File: config.mk
export PLATFORM = ihp-sg13g2
export DESIGN_NAME = pc_unit
export DESIGN_NICKNAME = d
export VERILOG_FILES = /design/src/rtl/pc_unit.sv
export SDC_FILE = /design/constraint.sdc
export NUM_CORES = 1
export LEC_CHECK = 0
export ABC_AREA = 1
export BUFFER_PORTS_ARGS = -buffer_cell sg13g2_buf_2
export CAP_MARGIN = 20
export CORE_ASPECT_RATIO = 0.9
export CORE_MARGIN = 25
export CORE_UTILIZATION = 45
export CTS_BUF_LIST = sg13g2_buf_2 sg13g2_buf_4 sg13g2_buf_8
export CTS_CLUSTER_DIAMETER = 120
export CTS_CLUSTER_SIZE = 8
export DETAILED_ROUTE_END_ITERATION = 8
export MAX_ROUTING_LAYER = Metal4
export PLACE_DENSITY = 0.67
export RECOVER_POWER = 100
export SLEW_MARGIN = 20
export SYNTH_ARGS = -nofsm -noshare
export SYNTH_HDL_FRONTEND = slang
export SYNTH_SLANG_ARGS = --single-unit
File: constraint.sdc
create_clock -name clk -period 4.85 [get_ports clk]
set_input_delay 1.455 -clock clk [delete_from_list [all_inputs] [get_ports clk]]
set_output_delay 1.455 -clock clk [all_outputs]
set_load 0.02 [all_outputs]
File: src/rtl/pc_unit.sv
// ============================================================================
// Module   : pc_unit
// Purpose  : Fetch-address generator with stall, deferred redirect, exception
//            vector, ERET return, fetch-fault flag and advance counter.
// Revision : 1.0 - initial release
// ============================================================================
`default_nettype none

module pc_unit #(
  parameter int               WIDTH     = 32,
  parameter logic [WIDTH-1:0] RESET_VEC = 32'h0000_3000,
  parameter logic [WIDTH-1:0] EXC_VEC   = 32'h0000_4180,
  parameter logic [WIDTH-1:0] IM_BASE   = 32'h0000_3000,
  parameter logic [WIDTH-1:0] IM_BYTES  = 32'h0000_4000,
  parameter int               CNT_W     = 32
) (
  input  logic             clk,
  input  logic             reset,
  input  logic             stall_i,
  input  logic             br_valid_i,
  input  logic [WIDTH-1:0] br_target_i,
  input  logic             exc_req_i,
  input  logic             eret_i,
  input  logic [WIDTH-1:0] epc_i,
  output logic [WIDTH-1:0] pc_o,
  output logic [WIDTH-1:0] pc4_o,
  output logic             pend_o,
  output logic             fault_o,
  output logic [CNT_W-1:0] fetch_cnt_o
);

  // One extra bit so the end of the window never wraps to zero.
  localparam logic [WIDTH:0] IM_END = {1'b0, IM_BASE} + {1'b0, IM_BYTES};

  typedef enum logic [0:0] {
    RUN  = 1'b0,
    PEND = 1'b1
  } state_t;

  state_t           state_q, state_d;
  logic [WIDTH-1:0] pc_q, pc_d;
  logic [WIDTH-1:0] tgt_q, tgt_d;
  logic [CNT_W-1:0] cnt_q, cnt_d;
  logic             adv;
  logic [WIDTH-1:0] pc_plus4;

  assign pc_plus4 = pc_q + WIDTH'(4);

  always_ff @(posedge clk) begin
    if (reset) begin
      state_q <= RUN;
      pc_q    <= RESET_VEC;
      tgt_q   <= '0;
      cnt_q   <= '0;
    end else begin
      state_q <= state_d;
      pc_q    <= pc_d;
      tgt_q   <= tgt_d;
      cnt_q   <= cnt_d;
    end
  end

  always_comb begin
    state_d = state_q;
    pc_d    = pc_q;
    tgt_d   = tgt_q;
    adv     = 1'b0;
    if (exc_req_i) begin
      pc_d    = EXC_VEC;
      state_d = RUN;
      tgt_d   = '0;
      adv     = 1'b1;
    end else if (eret_i) begin
      pc_d    = epc_i;
      state_d = RUN;
      tgt_d   = '0;
      adv     = 1'b1;
    end else if (stall_i) begin
      // A newer branch under stall replaces any older pending target.
      if (br_valid_i) begin
        tgt_d   = br_target_i;
        state_d = PEND;
      end
    end else if (br_valid_i) begin
      pc_d    = br_target_i;
      state_d = RUN;
      adv     = 1'b1;
    end else if (state_q == PEND) begin
      pc_d    = tgt_q;
      state_d = RUN;
      adv     = 1'b1;
    end else begin
      pc_d = pc_plus4;
      adv  = 1'b1;
    end
    cnt_d = cnt_q + CNT_W'(adv);
  end

  assign pc_o        = pc_q;
  assign pc4_o       = pc_plus4;
  assign pend_o      = (state_q == PEND);
  assign fetch_cnt_o = cnt_q;
  assign fault_o     = (pc_q[1:0] != 2'b00) || (pc_q < IM_BASE) ||
                       ({1'b0, pc_q} >= IM_END);

endmodule

`default_nettype wire
==> summary.txt, run 1 <==
Timing
  – Relative slew slack: 83.28%
  – Setup slack after layout: 495.7 ps
  – Setup violations, final: 0
  – Clock skew: 4.784 ps
  – Tcrit/Tclk final: 89.78%
  – Tightest Pin Transition: 419.3 ps
  – Final hold viol count: 0
  – Fmax: 0.2297 GHz
  – RSZ-0062 raised after global routing: false
  – Slew Viols, Final: 0
  – Setup TNS: 0 ps
  – Pins over their fanout limit: 1
  – Period minus WS final: 4354 ps

Floorplan
  – Core Box Area: 21,160 um^2
  – Die area: 39,310 um^2
  – Top Ports: 168
  – Initial core utilization: 46.71%
  – Die Ht: 190.6 um
  – Row count: 36
  – Die X: 206.2 um
  – N_taps: 0

Critical path
  – Worst-path fanout max: 6
  – CP required: 4960 ps
  – CP Capture Type: flop
  – Worst path arrival time: 4460 ps
  – Critical path class: input port to flop
  – CP startpoint kind: input port

Power and ir drop
  – P_leak: 580.4 nW
  – Worst IR drop on VDD: 2.060 mV
  – Power Density: 142.5 nW/um^2
  – Overall power: 0.001757 W

Outcome
  – Outcome: finished, violations left
  – Failing checks: max-fanout violations

Placed design
  – Dpl hpwl: 20,920 um
  – IO buf count: 167
  – Placed Area: 12,090 um^2
  – Place WS: 861.0 ps
  – Final GP Congestion: 0.7121

Drt
  – DR WL/cell: 25.44 um
  – # DRC: 0
  – Post-Route WL: 25,160 um
  – Vias per Instance: 5.423
  – Vias: 5,363
  – Drt pass-1 iters: 4
  – DR iter-0 viols: 346
  – Antenna Nets Post-Route: 0

Synthesis
  – Syn. warnings: 1
  – Cell area after synthesis: 9885 um^2
  – Yosys reg bits: 97
  – Synth Flop Type: dfrbpq_1
  – Post-synth top area share: 48.08%
  – Avg Cell Area, Syn: 14.28 um^2
  – Synth area leader: dfrbpq_1
  – Post-Syn Instances: 692
  – Synth top area cells: dfrbpq_1, nor2_1, nor3_1
  – Post-synthesis cell type count: 31
  – Share of the yosys chip area belonging to registers: 48.08%

Clocking
  – Total CTS buffers: 17
  – Worst-path clk slew: 30 ps
  – Hold_buf cts: 0
  – Clock Latency Late Sink: 230 ps
  – Max clock buf depth: 2
  – Postcts setup bufs: 0
  – CTS root buf: buf_8
  – CTS Sinks: 97
  – CTS tree: built
  – Cts repair resizes: 0
  – H-tree level count: 4

Finish
  – Antenna diodes: 0
  – Share of cells above drive strength 1: 10.72%
  – Layout filler cell count: 1,297
  – Area growth from synthesis to layout: 24.74%
  – Nets@finish: 1,046
  – Multi-input logic area: 4335 um^2
  – FF/Latch Area: 4752 um^2
  – Cell area after layout: 12,330 um^2

GRT
  – First-pass GRT wire length: 38,090 um
  – GR Overflow Total: 0
  – Initial antenna violation count: 0
  – GRT Total Usage: 11.82%
  – Largest net degree at the start of global routing: 17
  – Number of global-route vias before repair: 5,683

Worst hold path
  – HP Class: flop to flop

Job
  – Max-cap violations: 0
==> placed cells by master, fill, tap and decap left out <==
master    instances
o21ai_1          40
buf_8            17
xor2_1            1
inv_1            90
xnor2_1          26
buf_2            73
nand2_2           7
nor4_1            4
dfrbpq_1         97
nor2b_1           4
nor3_1           65
buf_1           136
nor2_2            6
a221oi_1         13
or2_1             1
nor2_1          111
tiehi            97
a21oi_1          15
a22oi_1          19
nand2b_1         29
and2_1            3
a21o_1            2
a21oi_2           1
nand3_1          47
nand2_1          73
nor2b_2           2
nand4_1           9
and3_1            1
==> synthesized netlist by cell type, types with 3 or more instances <==
library cell  count
dfrbpq_1         97
nor2b_2           4
a221oi_1         13
nand3_1          47
nor2_2            8
a21oi_1          15
xnor2_1          26
nand4_1           9
a22oi_1          19
nor3_2            5
nor3_1           60
nor2_1          109
nand2b_1         29
nor4_1            4
o21ai_1          40
nand2_2           8
buf_1            37
nand2_1          72
inv_1            74
and2_1            3
==> where the power goes <==
| group | total, W | switching [W] | internal [W] |
|---|---|---|---|
| sequential | 0.00112 | 0.0000126 | 0.00111 |
| clock | 0.000477 | 0.000211 | 0.000265 |
| combinational | 0.000163 | 0.000106 | 0.0000568 |
| total | 0.00176 | 0.000330 | 0.00143 |
==> through the flow <==
step / util (%) / hold WS (ps) / cells
after floorplan: - / 285.1 / 788
after global placement: 57.11 / 294.7 / 957
after detailed placement: 57.11 / 297.4 / 957
after CTS: 59.39 / 307.5 / 989
after global routing: 58.26 / 322.2 / 989
final: 58.26 / 309.9 / 989
==> sequential cells by signal, summed over array words and instances, names as in the netlist <==
| signal | count |
|---|---|
| tgt_q | 32 |
| pc_o | 32 |
| pend_o | 1 |
| fetch_cnt_o | 32 |
==> cell type report <==
| class | count | area share (%) |
|---|---|---|
| Multi-Input combinational cell | 479 | 35.15 |
| Clock inverter | 15 | 0.6622 |
| Inverter | 75 | 3.311 |
| Clock buffer | 17 | 3.252 |
| Sequential cell | 97 | 38.54 |
| Tie cell | 97 | 5.709 |
| Timing Repair Buffer | 209 | 13.38 |
==> layer usage <==
metal   global-route usage [%]  wire [um]  vias up
Metal5                       -          0        -
Metal4                  0.2129        425        0
Metal3                   14.28      11840       70
Metal2                   20.31      12900     2460
Metal1                       -          -     2833
==> path summary, 6_finish.rpt <==
path	startpoint	end	slack [ps]	depth (start not counted)
worst max-delay path	eret_i	fetch_cnt_o[30]	500	16
worst min register to register	fetch_cnt_o[31]	fetch_cnt_o[31]	310	2
worst max register to register	fetch_cnt_o[1]	fetch_cnt_o[30]	1940	13
worst min-delay path	fetch_cnt_o[31]	fetch_cnt_o[31]	310	2
==> worst max-delay path, cell delays in order <==
cell and delay, ps:
buf_1 120, inv_1 150, nand3_1 150, nand4_1 180, nor3_1 270, nand4_1 240
nor3_1 260, nand4_1 220, nor3_1 270, nand3_1 230, nor3_1 140, nand4_1 210
nor3_1 300, nand2_2 100, or2_1 130, a21oi_2 50
==> logic make-up (layout without fill, tap and decap cells) <==
family | after synthesis | in the layout | synth area share (%)
and+or+nand+nor | 362 | 362 | 30.99
other | 1 | 97 | 0.07343
DFF | 97 | 97 | 48.08
buffers and inverters | 115 | 316 | 7.453
AOI/OAI and AO/OA | 90 | 90 | 9.446
xor gates and xnor gates | 27 | 27 | 3.965
No activity file was read; power rests on OpenSTA's default activity.
==> run 2, diff against run 1 <==
Clock period 4.85 ns to 4.1 ns, I/O delays scaled along.
==> run 2 against run 1 <==
The run still ends with max-fanout violations unresolved. Via count is 1.2% higher. Worst hold slack worse by 1.6 ps. Global-route usage hardly changed. Clock-buffer cell count stayed put. Wire length is 0.27% lower. Power is 18% higher. Clock power is 17% higher. Sequential cell count stayed put. First-iteration DRC count is 14% lower. Sequential share of layout area is 0.47 points lower. Critical path depth is 9 higher. Register-to-register slack worse by 500 ps. Critical path type is now flop to output pin. Largest cell class unchanged. Highest routed layer unchanged.
==> summary.txt, run 2 (synthesis gave the netlist of run 1 again) <==
Outcome
  – Outcome: finished, violations left (unchanged)
  – Failing checks: max-fanout violations (unchanged)

Clocking
  – Hold_buf cts: 0 (unchanged)
  – CTS tree: built (unchanged)
  – H-tree level count: 4 (unchanged)
  – Clock Latency Late Sink: 230 ps (about the same)
  – CTS root buf: buf_8 (unchanged)
  – CTS Sinks: 97 (unchanged)
  – Total CTS buffers: 17 (unchanged)
  – Max clock buf depth: 2 (unchanged)
  – Worst-path clk slew: 30 ps (about the same)

Timing
  – Pins over their fanout limit: 1 (unchanged)
  – Setup slack after layout: 219.1 ps (was 495.7 ps)
  – Setup violations, final: 0 (unchanged)
  – Hold_ws: 308.3 ps (was 309.9 ps)
  – Relative slew slack: 86.56% (was 83.28%)
  – Tcrit/Tclk final: 94.66%
  – Slew Viols, Final: 0 (unchanged)
  – Period minus WS final: 3881 ps
  – Fmax: 0.2577 GHz
  – Clock skew: 3.435 ps (was 4.784 ps)
  – Final hold viol count: 0 (unchanged)
  – Tightest Pin Transition: 336.9 ps (was 419.3 ps)

Critical path
  – Worst path arrival time: 2650 ps (was 4460 ps)
  – CP max stage delay: 210 ps (was 300 ps)
  – Worst-path fanout max: 5 (was 6)
  – CP most frequent cell: nor2_2 (was nor3_1)
  – Critical path class: flop to output pin (was input port to flop)
  – CP top delay family: simple AND/OR/NAND/NOR gates (unchanged)
  – Cell at the slowest stage of the critical path: dfrbpq_1 (was nor3_1)
  – CP startpoint kind: flop (was input port)
  – Buf/Inv on CP: 3 (was 2)
  – CP Capture Type: output pin (was flop)
  – CP required: 2870 ps (was 4960 ps)

Power and ir drop
  – Clk pwr share: 27.0% (was 27.1%)
  – Sw Share: 18.59% (was 18.77%)
  – P_int: 0.001690 W (was 0.001427 W)
  – Worst IR drop on VDD: 3.154 mV (was 2.060 mV)
  – P_sw: 0.0003859 W (was 0.0003298 W)
  – Flop pwr share: 63.7% (was 63.6%)
  – Logic pwr share: 9.3% (about the same)
  – P_leak: 582.1 nW (was 580.4 nW)
  – Power Density: 166.2 nW/um^2 (was 142.5 nW/um^2)

Floorplan
  – Row count: 36 (unchanged)
  – N_taps: 0 (unchanged)
  – Top Ports: 168 (unchanged)
  – Die area: 39,310 um^2 (unchanged)
  – Initial core utilization: 46.71% (unchanged)
  – Die X: 206.2 um (unchanged)
  – Core Box Area: 21,160 um^2 (unchanged)
  – Die Ht: 190.6 um (unchanged)

GRT
  – Metal4 Use GR: 0.1344% (was 0.2129%)
  – First-pass GRT wire length: 37,840 um (was 38,090 um)
  – GR Overflow Total: 0 (unchanged)
  – Initial antenna violation count: 0 (unchanged)
  – Global routing usage on Metal2: 20.06% (was 20.31%)
  – GRT Total Usage: 11.79% (was 11.82%)
  – Largest net degree at the start of global routing: 17 (unchanged)
  – Gr busiest metal: Metal2 (unchanged)
  – Metal3 Resource Use GR: 14.45% (was 14.28%)
  – Number of global-route vias before repair: 5,718 (was 5,683)

Finish
  – Cell area after layout: 12,490 um^2 (was 12,330 um^2)
  – Post-Route Utilization: 59.04% (was 58.26%)
  – Share of cells above drive strength 1: 13.51% (was 10.72%)
  – Commonest non-fill, non-tap cell in the layout: buf_1 (unchanged)
  – Commonest cells after routing, fill and taps aside: buf_1, nor2_1, tiehi, dfrbpq_1, inv_1 (was buf_1, nor2_1, dfrbpq_1, tiehi, inv_1)
  – Area growth from synthesis to layout: 26.40% (was 24.74%)
  – Nets@finish: 1,056 (was 1,046)
  – Antenna diodes: 0 (unchanged)

Drt
  – Vias per Instance: 5.434 (was 5.423)
  – Antenna Nets Post-Route: 0 (unchanged)
  – Drt pass-1 iters: 4 (unchanged)
  – Vias: 5,429 (was 5,363)
  – # DRC: 0 (unchanged)
  – Post-Route WL: 25,090 um (was 25,160 um)
  – DR iter-0 viols: 298 (was 346)
  – DR WL/cell: 25.12 um (was 25.44 um)

Placed design
  – IO buf count: 167 (unchanged)
  – Final GP Congestion: 0.7202 (was 0.7121)
  – Place WS: 329.9 ps (was 861.0 ps)
  – Dpl hpwl: 20,900 um (was 20,920 um)
  – Placed Area: 12,100 um^2 (was 12,090 um^2)

Job
  – Max-cap violations: 0 (unchanged)

Worst hold path
  – HP Class: flop to flop (unchanged)
run 2: stage by stage:
stage / power (W) / TNS (ps) / instances
after floorplan: 0.001446 / 0 / 788
after global placement: 0.001531 / 0 / 959
after detailed placement: 0.001534 / 0 / 959
after CTS: 0.002095 / 0 / 991
after global routing: 0.002151 / -22.48 / 999
final: 0.002076 / 0 / 999
run 2: path summary, 6_finish.rpt:
check                           slack (ps)  startpoint  cells past startpoint   endpoint
worst max-delay path                   220     pc_o[4]                     25  pc4_o[29]
worst min-delay path                   310   tgt_q[26]                      2  tgt_q[26]
worst max register to register        1440     pc_o[4]                     28   pc_o[31]
worst min register to register         310   tgt_q[26]                      2  tgt_q[26]
run 2: cell type report:
| type | instances | area (um^2) |
|---|---|---|
| clock buffers | 17 | 401.0 |
| fillers | 1236 | 8669 |
| flip-flops and latches | 97 | 4756 |
| clock inverters | 15 | 81.65 |
| inverters | 75 | 408.2 |
| tie cells | 97 | 704.0 |
| multi-input cells | 479 | 4396 |
| repair buffers | 219 | 1747 |
run 2: repair_timing:
action,in CTS,in global routing
resized for setup,0,6
setup buffers,0,8
setup endpoints to repair,0,6
run 2: metal layers:
| metal | routed length (um) | up-vias |
|---|---|---|
| Metal3 | 11730 | 113 |
| Metal1 | - | 2855 |
| Metal2 | 12660 | 2461 |
| Metal5 | 0 | - |
| Metal4 | 699 | 0 |
run 2: power groups by stage:
stage	Sequential, W	Combinational, W	Clock [W]
4_1_cts	0.00132	0.000199	0.000574
5_1_grt	0.00132	0.000216	0.000611
3_3_place_gp	0.00133	0.000196	0
2_1_floorplan	0.00134	0.000105	0
3_5_place_dp	0.00134	0.000198	0
6_report	0.00132	0.000193	0.000560
run 2: worst register-to-register path, delay by kind of cell (launching register included):
family                    cells  stage delay, ps
DFF                           1             210
xor gates and xnor gates      1             100
buffers and inverters         3             270
and+or+nand+nor              24            1970
==> run 3, diff against run 2 <==
Settings changed: RECOVER_POWER 100 to 25.
==> run 3 against run 2 <==
The flow still finishes with violations (max-fanout violations). Setup slack better by 16 ps. Critical endpoint unchanged. Combinational power hardly changed. Power is 0.20% higher. Fmax is 0.42% higher. Wire length hardly changed. Non-clock buffer count stayed put. Highest routed layer unchanged.
==> summary.txt, run 3 (synthesis gave the netlist of run 1 again) <==
Worst hold path
  – Hold path endpoint: tgt_q[26] (unchanged)
  – HP Class: flop to flop (unchanged)
  – Worst hold stages: 2 (unchanged)
  – Min-delay src: tgt_q[26] (unchanged)

Floorplan
  – N_taps: 0 (unchanged)
  – Die X: 206.2 um (unchanged)
  – Die area: 39,310 um^2 (unchanged)
  – Initial core utilization: 46.71% (unchanged)
  – Die Ht: 190.6 um (unchanged)
  – Core Box Area: 21,160 um^2 (unchanged)
  – Row count: 36 (unchanged)
  – Top Ports: 168 (unchanged)

Drt
  – Vias: 5,416 (was 5,429)
  – Metal4 wire len: 678 um (was 699 um)
  – # DRC: 0 (unchanged)
  – DR iter-0 viols: 300 (was 298)
  – Post-Route WL: 25,090 um (about the same)
  – Metal2 WL: 12,670 um (was 12,660 um)
  – DR WL/cell: 25.11 um (was 25.12 um)
  – Metal3 wire len: 11,740 um (was 11,730 um)
  – Drt pass-1 iters: 5 (was 4)
  – Vias per Instance: 5.421 (was 5.434)
  – Antenna Nets Post-Route: 0 (unchanged)

Finish
  – Layout filler cell count: 1,220 (was 1,236)
  – Antenna diodes: 0 (unchanged)
  – Commonest non-fill, non-tap cell in the layout: buf_2 (was buf_1)
  – Non-filler cells, final: 999 (unchanged)
  – Area growth from synthesis to layout: 27.11% (was 26.40%)
  – Nets@finish: 1,056 (unchanged)
  – Commonest cells after routing, fill and taps aside: buf_2, nor2_1, tiehi, buf_1, dfrbpq_1 (was buf_1, nor2_1, tiehi, dfrbpq_1, inv_1)
  – Share of cells above drive strength 1: 17.12% (was 13.51%)

Timing
  – Relative slew slack: 86.58% (was 86.56%)
  – Hold_ws: 308.4 ps (was 308.3 ps)
  – Clock skew: 3.879 ps (was 3.435 ps)
  – Setup violations, final: 0 (unchanged)
  – Period minus WS final: 3865 ps (was 3881 ps)
  – Final hold viol count: 0 (unchanged)
  – Slew Viols, Final: 0 (unchanged)
  – Tightest Pin Transition: 336.6 ps (was 336.9 ps)
  – Fmax: 0.2588 GHz (was 0.2577 GHz)
  – Tcrit/Tclk final: 94.26% (was 94.66%)
  – Pins over their fanout limit: 1 (unchanged)

GRT
  – GRT Total Usage: 11.79% (unchanged)
  – Initial antenna violation count: 0 (unchanged)
  – GR Overflow Total: 0 (unchanged)
  – First-pass GRT wire length: 37,840 um (unchanged)
  – Number of global-route vias before repair: 5,718 (unchanged)
  – Largest net degree at the start of global routing: 17 (unchanged)

Critical path
  – CP required: 2870 ps (about the same)
  – R2r worst-path depth: 28 (unchanged)
  – CP Capture Type: output pin (unchanged)
  – Critical path class: flop to output pin (unchanged)
  – Reg2reg end: pc_o[31] (unchanged)
  – Worst-path fanout max: 5 (unchanged)
  – CP startpoint kind: flop (unchanged)
  – Worst R2R Setup Slack: 1460 ps (was 1440 ps)
  – Worst path arrival time: 2630 ps (was 2650 ps)
  – Reg2Reg Launch Point: pc_o[3] (was pc_o[4])

Power and ir drop
  – P_int: 0.001693 W (was 0.001690 W)
  – P_leak: 581.8 nW (was 582.1 nW)
  – P_sw: 0.0003868 W (was 0.0003859 W)
  – Logic pwr share: 9.4% (was 9.3%)
  – Clk pwr share: 27.0% (about the same)
  – Power Density: 165.6 nW/um^2 (was 166.2 nW/um^2)
  – Flop pwr share: 63.6% (was 63.7%)
  – Worst IR drop on VDD: 3.155 mV (was 3.154 mV)
  – Sw Share: 18.59% (about the same)

Clocking
  – Worst-path clk slew: 30 ps (about the same)
  – H-tree level count: 4 (unchanged)
  – Clock Latency Late Sink: 230 ps (about the same)
  – CTS Sinks: 97 (unchanged)
  – Total CTS buffers: 17 (unchanged)
  – Hold_buf cts: 0 (unchanged)
  – CTS root buf: buf_8 (unchanged)
  – CTS tree: built (unchanged)
  – Max clock buf depth: 2 (unchanged)

Placed design
  – Inst Count DP: 959 (unchanged)
  – IO buf count: 167 (unchanged)
  – Final GP Congestion: 0.7202 (unchanged)
  – Dpl hpwl: 20,900 um (unchanged)

Outcome
  – Outcome: finished, violations left (unchanged)
  – Failing checks: max-fanout violations (unchanged)

Job
  – Max-cap violations: 0 (unchanged)
[run 3: cell count changes in the layout (fill, tap and decap cells not counted)]
cell    before  now
buf_1      132   97
buf_2       87  122
nor3_1      61   60
nor3_2       4    5
[run 3: final cells by class]
| class | count | area [um^2] | area share [%] |
|---|---|---|---|
| inverter | 75 | 408.2 | 3.249 |
| tie | 97 | 704.0 | 5.603 |
| clock inverter | 15 | 81.65 | 0.6498 |
| clock buffer | 17 | 401.0 | 3.191 |
| sequential | 97 | 4756 | 37.85 |
| timing repair buffer | 219 | 1811 | 14.41 |
| multi-input combinational | 479 | 4404 | 35.05 |
[run 3: critical path: stages, from the launching register on]
cell and delay (ps):
dfrbpq_2 210, nand2_2 70, nor2_2 70, nand2_1 100, nor2_2 90, nand2_2 70
nor2b_2 80, nand2_2 70, nor2_2 80, nand2_2 90, nor2b_2 90, nand2_2 70
nor2_2 80, nand2_2 70, nor2_2 80, nand2_2 70, nor2_2 90, nand2_2 80
nor2_2 120, nand4_1 130, buf_2 110, nor2_2 100, nand2_1 80, nand2b_1 70
and2_1 90, buf_2 100
[run 3: how the worst max path moves through the flow]
stage / end / start / depth (start not counted)
after floorplan: pc4_o[31] / pc_o[3] / 22
after global placement: pc4_o[30] / pc_o[3] / 24
after detailed placement: pc4_o[31] / pc_o[3] / 23
after CTS: pc4_o[31] / pc_o[3] / 23
after global routing: pc4_o[29] / pc_o[4] / 25
final: pc4_o[29] / pc_o[3] / 25
[run 3: stage by stage]
step                      cell area, um^2  setup TNS [ps]  worst slack, ps  util, %  total power, W
after detailed placement            12100               0            329.9    57.18        0.001534
final                               12560               0            235.5    59.37        0.002081
after CTS                           12580               0            48.84    59.46        0.002095
after floorplan                     10580               0            670.1        -        0.001446
after global routing                12560          -23.01           -23.01    59.37        0.002155
after global placement              12100               0            489.8    57.18        0.001531
[run 3: timing repair]
item,in CTS,in global routing
endpoints found under the setup margin,0,6
setup buffers,0,8
resized for setup,0,6
[run 3: power by group through the flow]
stage | sequential [W] | combinational [W] | clock, W
2_1_floorplan | 0.00134 | 0.000105 | 0
3_3_place_gp | 0.00133 | 0.000196 | 0
3_5_place_dp | 0.00134 | 0.000198 | 0
4_1_cts | 0.00132 | 0.000199 | 0.000574
5_1_grt | 0.00132 | 0.000219 | 0.000611
6_report | 0.00132 | 0.000196 | 0.000561
[run 3: layer usage]
metal | part of all wire [%] | up-vias | global-route usage, %
Metal3 | 47 | 125 | 14.45
Metal2 | 50 | 2438 | 20.06
Metal4 | 2.7 | 0 | 0.1344
Metal5 | 0 | - | -
Metal1 | - | 2853 | -
